[src/rtl/mem_stage_pkg.sv]
// Shared definitions for the memory-access stage: FSM state encoding and default widths.
package mem_stage_pkg;

   localparam int ADDR_W_DEF = 32;
   localparam int DATA_W_DEF = 32;
   localparam int REG_W_DEF  = 5;

   typedef enum logic [1:0] {
      IDLE = 2'd0,
      WAIT = 2'd1,
      DONE = 2'd2
   } state_t;

endpackage

[src/rtl/mem_stage_if.sv]
// Request/acknowledge bus between the memory-access stage (master) and the data memory (slave).
interface mem_stage_if
   import mem_stage_pkg::*;
#(
   parameter int ADDR_W = ADDR_W_DEF,
   parameter int DATA_W = DATA_W_DEF
);

   logic              mem_req_o;
   logic              mem_we_o;
   logic [ADDR_W-1:0] mem_addr_o;
   logic [DATA_W-1:0] mem_wdata_o;
   logic              mem_ack_i;
   logic [DATA_W-1:0] mem_rdata_i;

   modport master (
      output mem_req_o, mem_we_o, mem_addr_o, mem_wdata_o,
      input  mem_ack_i, mem_rdata_i
   );

   modport slave (
      input  mem_req_o, mem_we_o, mem_addr_o, mem_wdata_o,
      output mem_ack_i, mem_rdata_i
   );

endinterface

[src/rtl/mem_stage_mem_wb_reg.sv]
// MEM/WB boundary register: captures the stage result, or a bubble that clears the control bits.
module mem_wb_reg
   import mem_stage_pkg::*;
#(
   parameter int ADDR_W = ADDR_W_DEF,
   parameter int DATA_W = DATA_W_DEF,
   parameter int REG_W  = REG_W_DEF
) (
   input  logic              clk_i,
   input  logic              rst_i,
   input  logic              bubble_i,
   input  logic              RegWrite_i,
   input  logic              MemToReg_i,
   input  logic [DATA_W-1:0] ReadData_i,
   input  logic [ADDR_W-1:0] ALUResult_i,
   input  logic [REG_W-1:0]  WriteReg_i,
   output logic              RegWrite_o,
   output logic              MemToReg_o,
   output logic [DATA_W-1:0] ReadData_o,
   output logic [ADDR_W-1:0] ALUResult_o,
   output logic [REG_W-1:0]  WriteReg_o
);

   logic              r_reg_write;
   logic              r_mem_to_reg;
   logic [DATA_W-1:0] r_read_data;
   logic [ADDR_W-1:0] r_alu_result;
   logic [REG_W-1:0]  r_write_reg;

   // A bubble only kills the control bits; the data fields keep their last value.
   always_ff @(posedge clk_i or posedge rst_i) begin
      if (rst_i) begin
         r_reg_write  <= 1'b0;
         r_mem_to_reg <= 1'b0;
         r_read_data  <= '0;
         r_alu_result <= '0;
         r_write_reg  <= '0;
      end else if (bubble_i) begin
         r_reg_write  <= 1'b0;
         r_mem_to_reg <= 1'b0;
      end else begin
         r_reg_write  <= RegWrite_i;
         r_mem_to_reg <= MemToReg_i;
         r_read_data  <= ReadData_i;
         r_alu_result <= ALUResult_i;
         r_write_reg  <= WriteReg_i;
      end
   end

   assign RegWrite_o  = r_reg_write;
   assign MemToReg_o  = r_mem_to_reg;
   assign ReadData_o  = r_read_data;
   assign ALUResult_o = r_alu_result;
   assign WriteReg_o  = r_write_reg;

endmodule

[src/rtl/mem_stage.sv]
// Memory-access pipeline stage: issues loads/stores over a req/ack bus and stalls upstream meanwhile.
// Optional macro MEM_ALIGN_CHECK_EN: misaligned accesses are dropped and flagged on misalign_o.
module mem_stage
   import mem_stage_pkg::*;
#(
   parameter int ADDR_W = ADDR_W_DEF,
   parameter int DATA_W = DATA_W_DEF,
   parameter int REG_W  = REG_W_DEF
) (
   input  logic              clk_i,
   input  logic              rst_i,
   input  logic [ADDR_W-1:0] ALUResult_i,
   input  logic [DATA_W-1:0] WriteData_i,
   input  logic [REG_W-1:0]  WriteReg_i,
   input  logic              RegWrite_i,
   input  logic              MemToReg_i,
   input  logic              MemRead_i,
   input  logic              MemWrite_i,
   mem_stage_if.master       mem_bus,
   output logic              stall_o,
   output logic              RegWrite_o,
   output logic              MemToReg_o,
   output logic [DATA_W-1:0] ReadData_o,
   output logic [ADDR_W-1:0] ALUResult_o,
   output logic [REG_W-1:0]  WriteReg_o,
   output logic              misalign_o
);

   state_t            r_state;
   logic              r_mem_req;
   logic              r_mem_we;
   logic [ADDR_W-1:0] r_mem_addr;
   logic [DATA_W-1:0] r_mem_wdata;
   logic [DATA_W-1:0] r_hold;

   logic              w_op;
   logic              w_misalign;
   logic              w_issue;
   logic              w_wb_bubble;
   logic              w_wb_reg_write;
   logic [DATA_W-1:0] w_wb_read_data;

   assign w_op = MemRead_i | MemWrite_i;

`ifdef MEM_ALIGN_CHECK_EN
   assign w_misalign = w_op && (ALUResult_i[1:0] != 2'b00);
`else
   assign w_misalign = 1'b0;
`endif

   assign w_issue        = w_op && !w_misalign;
   assign w_wb_reg_write = RegWrite_i & ~w_misalign;

   always_comb begin
      stall_o        = 1'b0;
      w_wb_bubble    = 1'b1;
      w_wb_read_data = '0;
      case (r_state)
         IDLE: begin
            stall_o     = w_issue;
            w_wb_bubble = w_issue;
         end
         WAIT: stall_o = 1'b1;
         DONE: begin
            w_wb_bubble    = 1'b0;
            w_wb_read_data = r_hold;
         end
         default: ;
      endcase
      // Reset abandons any access, so upstream must not stay frozen while it is held.
      if (rst_i) stall_o = 1'b0;
   end

   always_ff @(posedge clk_i or posedge rst_i) begin
      if (rst_i) begin
         r_state     <= IDLE;
         r_mem_req   <= 1'b0;
         r_mem_we    <= 1'b0;
         r_mem_addr  <= '0;
         r_mem_wdata <= '0;
         r_hold      <= '0;
      end else begin
         case (r_state)
            IDLE: begin
               if (w_issue) begin
                  r_mem_req   <= 1'b1;
                  r_mem_we    <= MemWrite_i;
                  r_mem_addr  <= ALUResult_i;
                  r_mem_wdata <= WriteData_i;
                  r_state     <= WAIT;
               end
            end
            WAIT: begin
               if (mem_bus.mem_ack_i) begin
                  r_hold    <= r_mem_we ? '0 : mem_bus.mem_rdata_i;
                  r_mem_req <= 1'b0;
                  r_state   <= DONE;
               end
            end
            // Upstream was frozen, so the op still on the inputs retires here without reissue.
            DONE:    r_state <= IDLE;
            default: r_state <= IDLE;
         endcase
      end
   end

`ifdef MEM_ALIGN_CHECK_EN
   logic r_misalign;

   always_ff @(posedge clk_i or posedge rst_i) begin
      if (rst_i) begin
         r_misalign <= 1'b0;
      end else begin
         r_misalign <= (r_state == IDLE) && w_misalign;
      end
   end

   assign misalign_o = r_misalign;
`else
   assign misalign_o = 1'b0;
`endif

   assign mem_bus.mem_req_o   = r_mem_req;
   assign mem_bus.mem_we_o    = r_mem_we;
   assign mem_bus.mem_addr_o  = r_mem_addr;
   assign mem_bus.mem_wdata_o = r_mem_wdata;

   mem_wb_reg #(
      .ADDR_W (ADDR_W),
      .DATA_W (DATA_W),
      .REG_W  (REG_W)
   ) u_mem_wb (
      .clk_i       (clk_i),
      .rst_i       (rst_i),
      .bubble_i    (w_wb_bubble),
      .RegWrite_i  (w_wb_reg_write),
      .MemToReg_i  (MemToReg_i),
      .ReadData_i  (w_wb_read_data),
      .ALUResult_i (ALUResult_i),
      .WriteReg_i  (WriteReg_i),
      .RegWrite_o  (RegWrite_o),
      .MemToReg_o  (MemToReg_o),
      .ReadData_o  (ReadData_o),
      .ALUResult_o (ALUResult_o),
      .WriteReg_o  (WriteReg_o)
   );

endmodule

[src/flat_wrapper.sv]
// flat-port wrapper written by rule: the top's interface ports become plain ports
module mem_stage_flat import mem_stage_pkg::*;
#(
   parameter int ADDR_W = ADDR_W_DEF,
   parameter int DATA_W = DATA_W_DEF,
   parameter int REG_W  = REG_W_DEF
)
  (clk_i, rst_i, ALUResult_i, WriteData_i, WriteReg_i, RegWrite_i, MemToReg_i, MemRead_i, MemWrite_i, stall_o, RegWrite_o, MemToReg_o, ReadData_o, ALUResult_o, WriteReg_o, misalign_o, mem_bus_mem_req_o, mem_bus_mem_we_o, mem_bus_mem_addr_o, mem_bus_mem_wdata_o, mem_bus_mem_ack_i, mem_bus_mem_rdata_i);
  mem_stage_if #(.ADDR_W(ADDR_W), .DATA_W(DATA_W)) mem_bus_i ();
  input  logic clk_i;
  input  logic rst_i;
  input  logic [ADDR_W-1:0] ALUResult_i;
  input  logic [DATA_W-1:0] WriteData_i;
  input  logic [REG_W-1:0] WriteReg_i;
  input  logic RegWrite_i;
  input  logic MemToReg_i;
  input  logic MemRead_i;
  input  logic MemWrite_i;
  output logic stall_o;
  output logic RegWrite_o;
  output logic MemToReg_o;
  output logic [DATA_W-1:0] ReadData_o;
  output logic [ADDR_W-1:0] ALUResult_o;
  output logic [REG_W-1:0] WriteReg_o;
  output logic misalign_o;
  output wire logic [$bits(mem_bus_i.mem_req_o)-1:0] mem_bus_mem_req_o;
  output wire logic [$bits(mem_bus_i.mem_we_o)-1:0] mem_bus_mem_we_o;
  output wire logic [$bits(mem_bus_i.mem_addr_o)-1:0] mem_bus_mem_addr_o;
  output wire logic [$bits(mem_bus_i.mem_wdata_o)-1:0] mem_bus_mem_wdata_o;
  input wire logic [$bits(mem_bus_i.mem_ack_i)-1:0] mem_bus_mem_ack_i;
  input wire logic [$bits(mem_bus_i.mem_rdata_i)-1:0] mem_bus_mem_rdata_i;
  assign mem_bus_mem_req_o = mem_bus_i.mem_req_o;
  assign mem_bus_mem_we_o = mem_bus_i.mem_we_o;
  assign mem_bus_mem_addr_o = mem_bus_i.mem_addr_o;
  assign mem_bus_mem_wdata_o = mem_bus_i.mem_wdata_o;
  assign mem_bus_i.mem_ack_i = mem_bus_mem_ack_i;
  assign mem_bus_i.mem_rdata_i = mem_bus_mem_rdata_i;
  mem_stage #(.ADDR_W(ADDR_W), .DATA_W(DATA_W), .REG_W(REG_W)) u_core (.clk_i(clk_i), .rst_i(rst_i), .ALUResult_i(ALUResult_i), .WriteData_i(WriteData_i), .WriteReg_i(WriteReg_i), .RegWrite_i(RegWrite_i), .MemToReg_i(MemToReg_i), .MemRead_i(MemRead_i), .MemWrite_i(MemWrite_i), .mem_bus(mem_bus_i), .stall_o(stall_o), .RegWrite_o(RegWrite_o), .MemToReg_o(MemToReg_o), .ReadData_o(ReadData_o), .ALUResult_o(ALUResult_o), .WriteReg_o(WriteReg_o), .misalign_o(misalign_o));
endmodule
[config.mk]
export PLATFORM = ihp-sg13g2
export DESIGN_NAME = mem_stage_flat
export DESIGN_NICKNAME = d
export VERILOG_FILES = /design/src/rtl/mem_stage_pkg.sv /design/src/rtl/mem_stage_if.sv /design/src/rtl/mem_stage_mem_wb_reg.sv /design/src/rtl/mem_stage.sv /design/src/flat_wrapper.sv
export SDC_FILE = /design/constraint.sdc
export NUM_CORES = 1
export LEC_CHECK = 0
export CORE_ASPECT_RATIO = 1.2
export CORE_MARGIN = 35
export CORE_UTILIZATION = 55
export DETAILED_ROUTE_END_ITERATION = 8
export DONT_BUFFER_PORTS = 1
export GPL_TIMING_DRIVEN = 0
export PLACE_DENSITY = 0.75
export SKIP_LAST_GASP = 1
export SLEW_MARGIN = 5
export SYNTH_ARGS = -nofsm -noshare
export SYNTH_HDL_FRONTEND = slang
export SYNTH_SLANG_ARGS = --single-unit
export TNS_END_PERCENT = 50
[constraint.sdc]
create_clock -name clk_i -period 8 [get_ports clk_i]
set_input_delay 0.4 -clock clk_i [delete_from_list [all_inputs] [get_ports clk_i]]
set_output_delay 0.4 -clock clk_i [all_outputs]
set_load 0.02 [all_outputs]
==> run metrics, run 1 <==
drt drc=0; status=finished with violations; internal reg-to-reg setup slack=approximately 6.3 ns; largest net degree at the start of global routing=17; Max clock buf depth=3; CP most frequent cell=buf_16; first-pass GRT wire length=40.4 mm; Die X=between 200 and 250 µm; via/cell ratio=6.56; root buffer cell=buf_8; TNS Setup=0 ns; row count=43; Initial Utilization=0.565; net switching fraction of the power=0.249; f_max=0.581 GHz; Comb pwr share=0.134; CP max stage cell=buf_1; most frequent cells in the layout=171 x dfrbpq_1, 97 x mux2_1, 96 x nand2_1; worst-margin pin slew=0.535 ns; Worst Skew=0.00670 ns; crit path DAT=1.96 ns; Hold Path Class=input pin to flip-flop; largest stage delay on the critical path=0.41 ns; Mapped Area=12700 µm²; Core Util, Final=0.653; syn_nets=628; final setup fails=0; hpwl dp=23.9 mm; Port Buf Inserts=0; WL/cell=45.2 µm; Initial DRT Pass Iterations=4; Vias=4195; final slew viol count=0; Clock Power Share=0.254; Clock Pin Slew Worst Setup and Hold Paths=0.03 ns; final period utilization=0.215; Setup Fix Bufs, Post-CTS=0; Ports=247; Placer Congestion=0.585; worst hold margin=0.124 ns; global-route usage over all layers=0.0762; Core Box Area=22500 µm²; Sw Pwr=around 0.85 mW; failing checks=max-fanout violations; WHS Endpoint=u_core.u_mem_wb.MemToReg_o; Int Pwr=2.58 mW; area leader, netlist=dfrbpq_1; Area contributors post-synth=dfrbpq_1 66%, mux2_1 14%, nand2_1 5.5%; Yosys warning total=1; worst reg2reg endpoint=u_core.mem_bus.mem_addr_o[1]; num tapcells=0; maxcap violations=0; vias in the first global route=between 4000 and 5000; Max H-tree Level=5; Tot Pwr=3.43 mW; Pwr per Cell Area=233 nW/µm²; HP Start=MemToReg_i; die area=between 40000 and 50000 µm²; share of cells above drive strength 1=0.133; VDD IR-drop max=1890 µV; worst path cell trace=buf_16 -> nor2_2 -> nand2_2 -> buf_16 -> buf_1 -> buf_16 -> buf_1 -> mux2_1; Tmin final=1.72 ns; Synth Instances=520; clock buffer count from CTS=49; antenna violations before repair=0; Final Hold Vio Count=0; crit path launch type=flip-flop; worst skew pair latency=0.36 ns; Pleak=622 nW; Crit. End Element=flip-flop; Yosys top cell area share=0.658; clock tree sinks=roughly 170; CTS tree=built; grt ovf=0; final net count=738; Reg2Reg Depth=8; syn avg cell area=approximately 24 µm²; Worst Path Required=8.24 ns; sequential share of the synthesized area=0.658; DRT iter0 DRCs=238; ANT nets after route=0; Seq pwr share=0.612; commonest non-fill, non-tap cell in the layout=dfrbpq_1; reg2reg start=u_core.r_state[0]; maximum fanout along the worst path=8; synth unique cells=23; Slew Limit Headroom=0.787; unrepaired setup endpoints after global routing=no; P&R area growth vs syn=15.6%; # resized after CTS=0; max-fanout violation count=1; wirelength, routed=28.9 mm; flops & latches, synth=171; # diodes=0; CTS Hold Bufs=0; CP Class=flip-flop to flip-flop; die height=237 µm; WHS Path Cells=1
[cell type report]
cell class | instances | area [µm²]
fill | 976 | 7820
tie | 1 | 7.26
timing repair buffer | 59 | 428
sequential | 171 | 8380
buffer | 33 | 862
clock inverter | 11 | 59.9
multi-input combinational | 278 | 3290
clock buffer | 49 | 1500
inverter | 37 | 201
[sequential cells by signal, indices dropped and copies added (netlist names)]
signal	flops
u_core.mem_bus.mem_we_o	1
u_core.u_mem_wb.MemToReg_o	1
u_core.u_mem_wb.RegWrite_o	1
u_core.mem_bus.mem_req_o	1
u_core.mem_bus.mem_addr_o	32
u_core.u_mem_wb.ALUResult_o	32
u_core.u_mem_wb.ReadData_o	32
u_core.u_mem_wb.WriteReg_o	5
u_core.mem_bus.mem_wdata_o	32
u_core.r_hold	32
u_core.r_state	2
[through the flow]
stage	setup WS [ns]	instance area, µm²	std cells
after CTS	6.21	14700	638
final	6.28	14700	639
after detailed placement	6.00	13200	578
after floorplan	4.49	12700	520
after global placement	3.72	12700	520
after global routing	6.15	14700	639
[cells in the mapped netlist, drive strengths merged]
master and number:
a21oi 4, nor2 2, nor3 2, a21o 1
inv 37, nand3b 1, and2 3, o21ai 65
tielo 1, nor2b 1, or2 1, nand2 97
dfrbpq 171, buf 33, mux2 101
[worst max-delay path, delay by kind of cell (launching register included)]
kind / cells / cell delay, ns
mux: 1 / 0.24
buf+inv: 5 / 1.04
flops: 1 / 0.21
simple gates: 2 / 0.10
[routing by layer]
metal	vias up	global-route usage	routed length, µm
Metal1	2092	-	-
Metal2	2044	0.184	15100
Metal3	59	0.127	13400
Metal4	0	0	332
Metal5	-	0	0
[how the worst max path moves through the flow]
stage | from | end | cells past startpoint | slack, ns
2_1_floorplan | rst_i | u_core.mem_bus.mem_addr_o[0] | 1 | 4.49
3_3_place_gp | rst_i | u_core.mem_bus.mem_wdata_o[11] | 1 | 3.72
3_5_place_dp | MemRead_i | u_core.mem_bus.mem_addr_o[1] | 7 | 6.00
4_1_cts | u_core.r_state[0] | u_core.mem_bus.mem_wdata_o[30] | 8 | 6.21
5_1_grt | u_core.r_state[1] | u_core.mem_bus.mem_addr_o[1] | 8 | 6.15
6_report | u_core.r_state[0] | u_core.mem_bus.mem_addr_o[1] | 8 | 6.28
[kinds of logic after synthesis]
group	count (synthesis)	synth area share
muxes	101	0.144
and+or+nand+nor	107	0.0631
AOI/OAI and AO/OA	70	0.0506
other	1	0.000570
DFF	171	0.658
buffers and inverters	70	0.0835
[power by group through the flow]
stage	Combinational (mW)	Clock [mW]	Sequential, mW
finish	0.460	0.872	2.10
global placement	0.422	0	2.14
CTS	0.462	0.879	2.12
global route	0.505	0.918	2.15
floorplan	0.378	0	2.00
detailed placement	0.466	0	2.12
(Power assumes the default switching activity.)
==> run 2, diff against run 1 <==
==> constraint.sdc (replaced) <==
create_clock -name clk_i -period 1.7 [get_ports clk_i]
set_input_delay 0.085 -clock clk_i [delete_from_list [all_inputs] [get_ports clk_i]]
set_output_delay 0.085 -clock clk_i [all_outputs]
set_load 0.02 [all_outputs]
==> run 2 against run 1 <==
  * The flow still finishes with violations (max-fanout violations)
  * Via count increased by 12%
  * Core utilization up 7.8 points
  * Worst setup slack worse by 6.1 ns
  * Wire length increased by 10%
  * Register-to-register slack worse by 6.1 ns
  * Sequential power grew to 4.7 times the previous value
  * Non-clock buffer count increased by 108
  * Total power rose to 4.8 times the previous value
  * Count of clock-buffer cells in the layout did not move
  * Clock power rose to 4.7 times the previous value
  * Critical path type unchanged
  * Critical endpoint is now u_core.mem_bus.mem_addr_o[15]
  * Largest cell class unchanged
==> run metrics, run 2 (synthesis results as in run 1) <==
status=finished with violations; failing checks=max-fanout violations; Die X=209 µm; worst path cell trace=buf_16 -> nor2_2 -> nand2_2 -> buf_16 -> buf_2 -> buf_16 -> buf_1 -> mux2_1; Worst Skew=between 0.01 and 0.015 ns; CP most frequent cell=buf_16; Max clock buf depth=3; commonest non-fill, non-tap cell in the layout=dfrbpq_1; reg2reg start=u_core.r_state[0]; crit path launch type=flip-flop; CP max stage cell=buf_2; Vias=roughly 4700; clock buffer count from CTS=49; Cell Count Post-Placement=579; Initial Utilization=0.565; ANT nets after route=0; maxcap violations=0; final period utilization=0.881; drt drc=0; unrepaired setup endpoints after global routing=no; global-route usage over all layers=0.0833; Tmin final=roughly 1.5 ns; Crit. End Element=flip-flop; max-fanout violation count=1; internal reg-to-reg setup slack=0.20 ns; largest stage delay on the critical path=about 0.25 ns; # diodes=0; die area=49400 µm²; hpwl dp=23.5 mm; final setup fails=0; Final Hold Vio Count=0; DRT iter0 DRCs=roughly 240; CP top delay family=buffers and inverters; WHS Path Cells=4; first-pass GRT wire length=44.4 mm; most frequent cells in the layout=171 x dfrbpq_1, 107 x dlygate4sd3_1, 97 x mux2_1; CP Class=flip-flop to flip-flop; worst reg2reg endpoint=u_core.mem_bus.mem_addr_o[15]; Core Box Area=22500 µm²; Port Buf Inserts=0; TNS Setup=0 ns; vias in the first global route=4950; maximum fanout along the worst path=8; Ports=247; Initial DRT Pass Iterations=4; row count=43; P&R area growth vs syn=29.5%; worst skew pair latency=0.37 ns; Setup Fix Bufs, Post-CTS=0; clock tree sinks=171; via/cell ratio=6.31; Core Util, Final=0.731; Max H-tree Level=5; antenna violations before repair=0; wirelength, routed=between 30 and 40 mm; f_max=0.668 GHz; Clock Pin Slew Worst Setup and Hold Paths=0.03 ns; root buffer cell=buf_8; worst-margin pin slew=around 0.42 ns; num tapcells=0; Reg2Reg Depth=8; HP Start=mem_bus_mem_ack_i; CTS tree=built; VDD IR-drop max=9980 µV; Bufs and invs on worst path=5; crit path DAT=1.73 ns; final slew viol count=0; WL/cell=42.6 µm; Slew Limit Headroom=0.834; largest net degree at the start of global routing=17; Tot Pwr=approximately 16 mW; WHS Endpoint=u_core.r_hold[31]; Pleak=562 nW; Hold Path Class=input pin to flip-flop; final cell count without fillers=roughly 750; final net count=846; grt ovf=0; die height=237 µm; Worst Path Required=1.93 ns; Placer Congestion=0.595; share of cells above drive strength 1=0.116; Pwr per Cell Area=around 1000 nW/µm²
==> run 2: worst max path at each step <==
stage                            from                        endpoint  slack, ns  depth (start not counted)
floorplan                       rst_i    u_core.mem_bus.mem_addr_o[0]       0.66                          1
global route        u_core.r_state[0]   u_core.mem_bus.mem_addr_o[15]       0.13                          8
global placement                rst_i   u_core.mem_bus.mem_wdata_o[9]       0.40                          1
detailed placement  u_core.r_state[0]  u_core.mem_bus.mem_wdata_o[30]       0.02                          8
CTS                 u_core.r_state[0]  u_core.mem_bus.mem_wdata_o[31]       0.24                          8
finish              u_core.r_state[0]   u_core.mem_bus.mem_addr_o[15]       0.20                          8
==> run 2: layout make-up <==
cell class | instances | area, µm²
plain buffers | 33 | 862
clock buffers | 49 | 1500
clock inverters | 11 | 59.9
fillers | 806 | 6060
inverters | 37 | 207
multi-input cells | 278 | 3290
flip-flops and latches | 171 | 8380
tie cells | 1 | 7.26
repair buffers | 167 | 2180
==> run 2: layer usage <==
metal,GRT usage,routed length [µm],vias to the layer above
Metal5,0,0,-
Metal4,0,400,0
Metal3,0.129,14000,96
Metal2,0.214,17400,2301
Metal1,-,-,2318
==> run 2: worst reg2reg max path, delay by kind of cell (launching register included) <==
kind	cells	stage delay (ns)
and+or+nand+nor	2	0.09
DFF	1	0.21
muxes	1	0.24
buffers and inverters	5	0.81
==> run 2: through the flow <==
step	hold slack [ns]	setup WS, ns	instance area, µm²
after floorplan	0.172	0.659	12700
after global placement	0.173	0.397	12700
after detailed placement	0.173	0.0213	13200
after CTS	0.0170	0.237	16500
after global routing	0.0517	0.129	16500
final	0.0511	0.203	16500
==> run 2: what timing repair did <==
item	in CTS	in global routing
endpoints found under the setup margin	1	0
hold endpoints to repair	138	0
resized for setup	1	0
hold buffers	107	0
==> run 2: power breakdown <==
part           switching, mW  internal [mW]
sequential              1.93           8.01
combinational          0.936           1.45
clock                   1.33           2.81
total                   4.20           12.3
==> run 3, diff against run 2 <==
--- a/config.mk
+++ b/config.mk
@@ -11,6 +11,7 @@
 export DETAILED_ROUTE_END_ITERATION = 8
 export DONT_BUFFER_PORTS = 1
 export GPL_TIMING_DRIVEN = 0
+export MAX_ROUTING_LAYER = Metal4
 export PLACE_DENSITY = 0.75
 export SKIP_LAST_GASP = 1
 export SLEW_MARGIN = 5
==> run 3 against run 2 <==
  * Clock skew shrank 0.0017 ns
  * Via count grew 0.23%
  * Non-clock buffer count is the same
  * Global-route usage grew 3.2 points
  * The run still ends with max-fanout violations unresolved
  * Critical path depth is the same
  * Total power is essentially flat
  * Maximum frequency grew 0.49%
  * Worst setup slack gained 0.0073 ns
  * Design area is the same
  * Largest cell class unchanged
==> run metrics, run 3 (synthesis results as in run 1) <==
num tapcells=0; Final Hold Vio Count=0; Initial Utilization=0.565; drt drc=0; Placer Congestion=0.747; worst hold margin=0.0548 ns; largest stage delay on the critical path=0.25 ns; Core Box Area=22500 µm²; row count=43; CP max stage cell=buf_2; worst skew pair latency=0.37 ns; Die X=209 µm; Pleak=between 500 and 600 nW; clock tree sinks=171; die height=237 µm; hpwl dp=23.5 mm; Reg2Reg Depth=8; Comb pwr share=0.145; final slew viol count=0; DP Worst Slack=between 0.02 and 0.025 ns; Tmin final=1.49 ns; Slew Limit Headroom=0.830; die area=49400 µm²; final net count=approximately 850; worst-margin pin slew=0.426 ns; crit path DAT=1.72 ns; share of cells above drive strength 1=0.116; WHS Path Cells=4; Seq pwr share=0.605; Max clock buf depth=3; wirelength, routed=~32 mm; Clock Power Share=0.251; Sw Pwr=4.19 mW; Final Cell Area=about 16000 µm²; Pwr per Cell Area=between 900 and 1000 nW/µm²; Fillers=just over 800; Int Pwr=~12 mW; Setup WS post-layout=roughly 0.21 ns; first-pass GRT wire length=between 40 and 50 mm; crit path launch type=flip-flop; WL/cell=42.5 µm; maxcap violations=0; grt Metal2 use=0.214; Ports=247; grt Metal3 use=0.129; gr busiest metal=Metal2; global-route usage over all layers=0.116; root buffer cell=buf_8; grt ovf=0; Max H-tree Level=5; Vias=4726; P&R area growth vs syn=29.5%; status=finished with violations; worst path cell trace=buf_16 -> nor2_2 -> nand2_2 -> buf_16 -> buf_2 -> buf_16 -> buf_1 -> mux2_1; ANT nets after route=0; Initial DRT Pass Iterations=4; CTS tree=built; final setup fails=0; commonest non-fill, non-tap cell in the layout=dfrbpq_1; maximum fanout along the worst path=8; placed cell area=13200 µm²; Crit. End Element=flip-flop; final period utilization=0.877; largest net degree at the start of global routing=17; antenna violations before repair=0; Worst Skew=between 0.01 and 0.015 ns; clock buffer count from CTS=a little under 50; Hold Path Class=input pin to flip-flop; TNS Setup=0 ns; CP most frequent cell=buf_16; Port Buf Inserts=0; via/cell ratio=roughly 6.3; DRT iter0 DRCs=225; unrepaired setup endpoints after global routing=no; Clock Pin Slew Worst Setup and Hold Paths=0.03 ns; GR Util Metal4=0; net switching fraction of the power=0.255; Worst Path Required=1.93 ns; most frequent cells in the layout=171 x dfrbpq_1, 107 x dlygate4sd3_1, 97 x mux2_1; # diodes=0; CP Class=flip-flop to flip-flop; failing checks=max-fanout violations; f_max=0.671 GHz; vias in the first global route=4994; VDD IR-drop max=9890 µV; max-fanout violation count=1
## run 3: cell counts in the layout (fill, tap and decap cells not counted)
Identical to the previous run, type by type.
## run 3: cell type report
class                      count  area (µm²)  share of cell area
buffer                        33         862              0.0523
clock buffer                  49        1500              0.0912
clock inverter                11        59.9             0.00363
inverter                      37         207              0.0125
multi-input combinational    278        3290               0.199
sequential                   171        8380               0.508
tie                            1        7.26            0.000440
timing repair buffer         167        2180               0.132
## run 3: worst paths after layout
| kind | startpoint | endpoint | slack, ns |
|---|---|---|---|
| max in group asynchronous | rst_i | u_core.mem_bus.mem_wdata_o[22] | 0.88 |
| worst min register to register | u_core.r_hold[31] | u_core.u_mem_wb.ReadData_o[31] | 0.28 |
| worst min-delay path | mem_bus_mem_ack_i | u_core.r_hold[31] | 0.05 |
| worst max-delay path | u_core.r_state[0] | u_core.mem_bus.mem_addr_o[15] | 0.21 |
| min in group asynchronous | rst_i | u_core.u_mem_wb.ALUResult_o[31] | 0.14 |
| worst max register to register | u_core.r_state[0] | u_core.mem_bus.mem_addr_o[15] | 0.21 |
## run 3: metal layers
metal,routed length [µm],share of wire
Metal2,16900,0.53
Metal3,14100,0.44
Metal4,788,0.025
Metal5,0,0
## run 3: power by group through the flow
stage / clock network (mW) / registers, mW / logic, mW
after floorplan: 0 / 9.37 / 1.78
after global placement: 0 / 10.0 / 1.98
after detailed placement: 0 / 9.98 / 2.18
after CTS: 4.13 / 9.99 / 2.33
after global routing: 4.36 / 10.1 / 2.58
final: 4.13 / 9.95 / 2.38
## run 3: through the flow
stage               power, mW   util  instances
finish                   16.5  0.731        747
global route             17.1  0.731        747
CTS                      16.4  0.731        746
detailed placement       12.2  0.584        579
global placement         12.0  0.565        520
floorplan                11.2      -        520
## run 3: timing repair
| action | CTS | global route |
|---|---|---|
| hold endpoints to repair | 138 | 0 |
| hold buffers | 107 | 0 |
| setup endpoints to repair | 1 | 0 |
| gates resized for setup | 1 | 0 |
| setup buffers | 0 | 0 |
## run 3: critical path, delay by kind of cell, from the launching register on
kind,cells,cell delay (ns)
flops,1,0.21
mux,1,0.24
simple gates,2,0.09
buf+inv,5,0.81
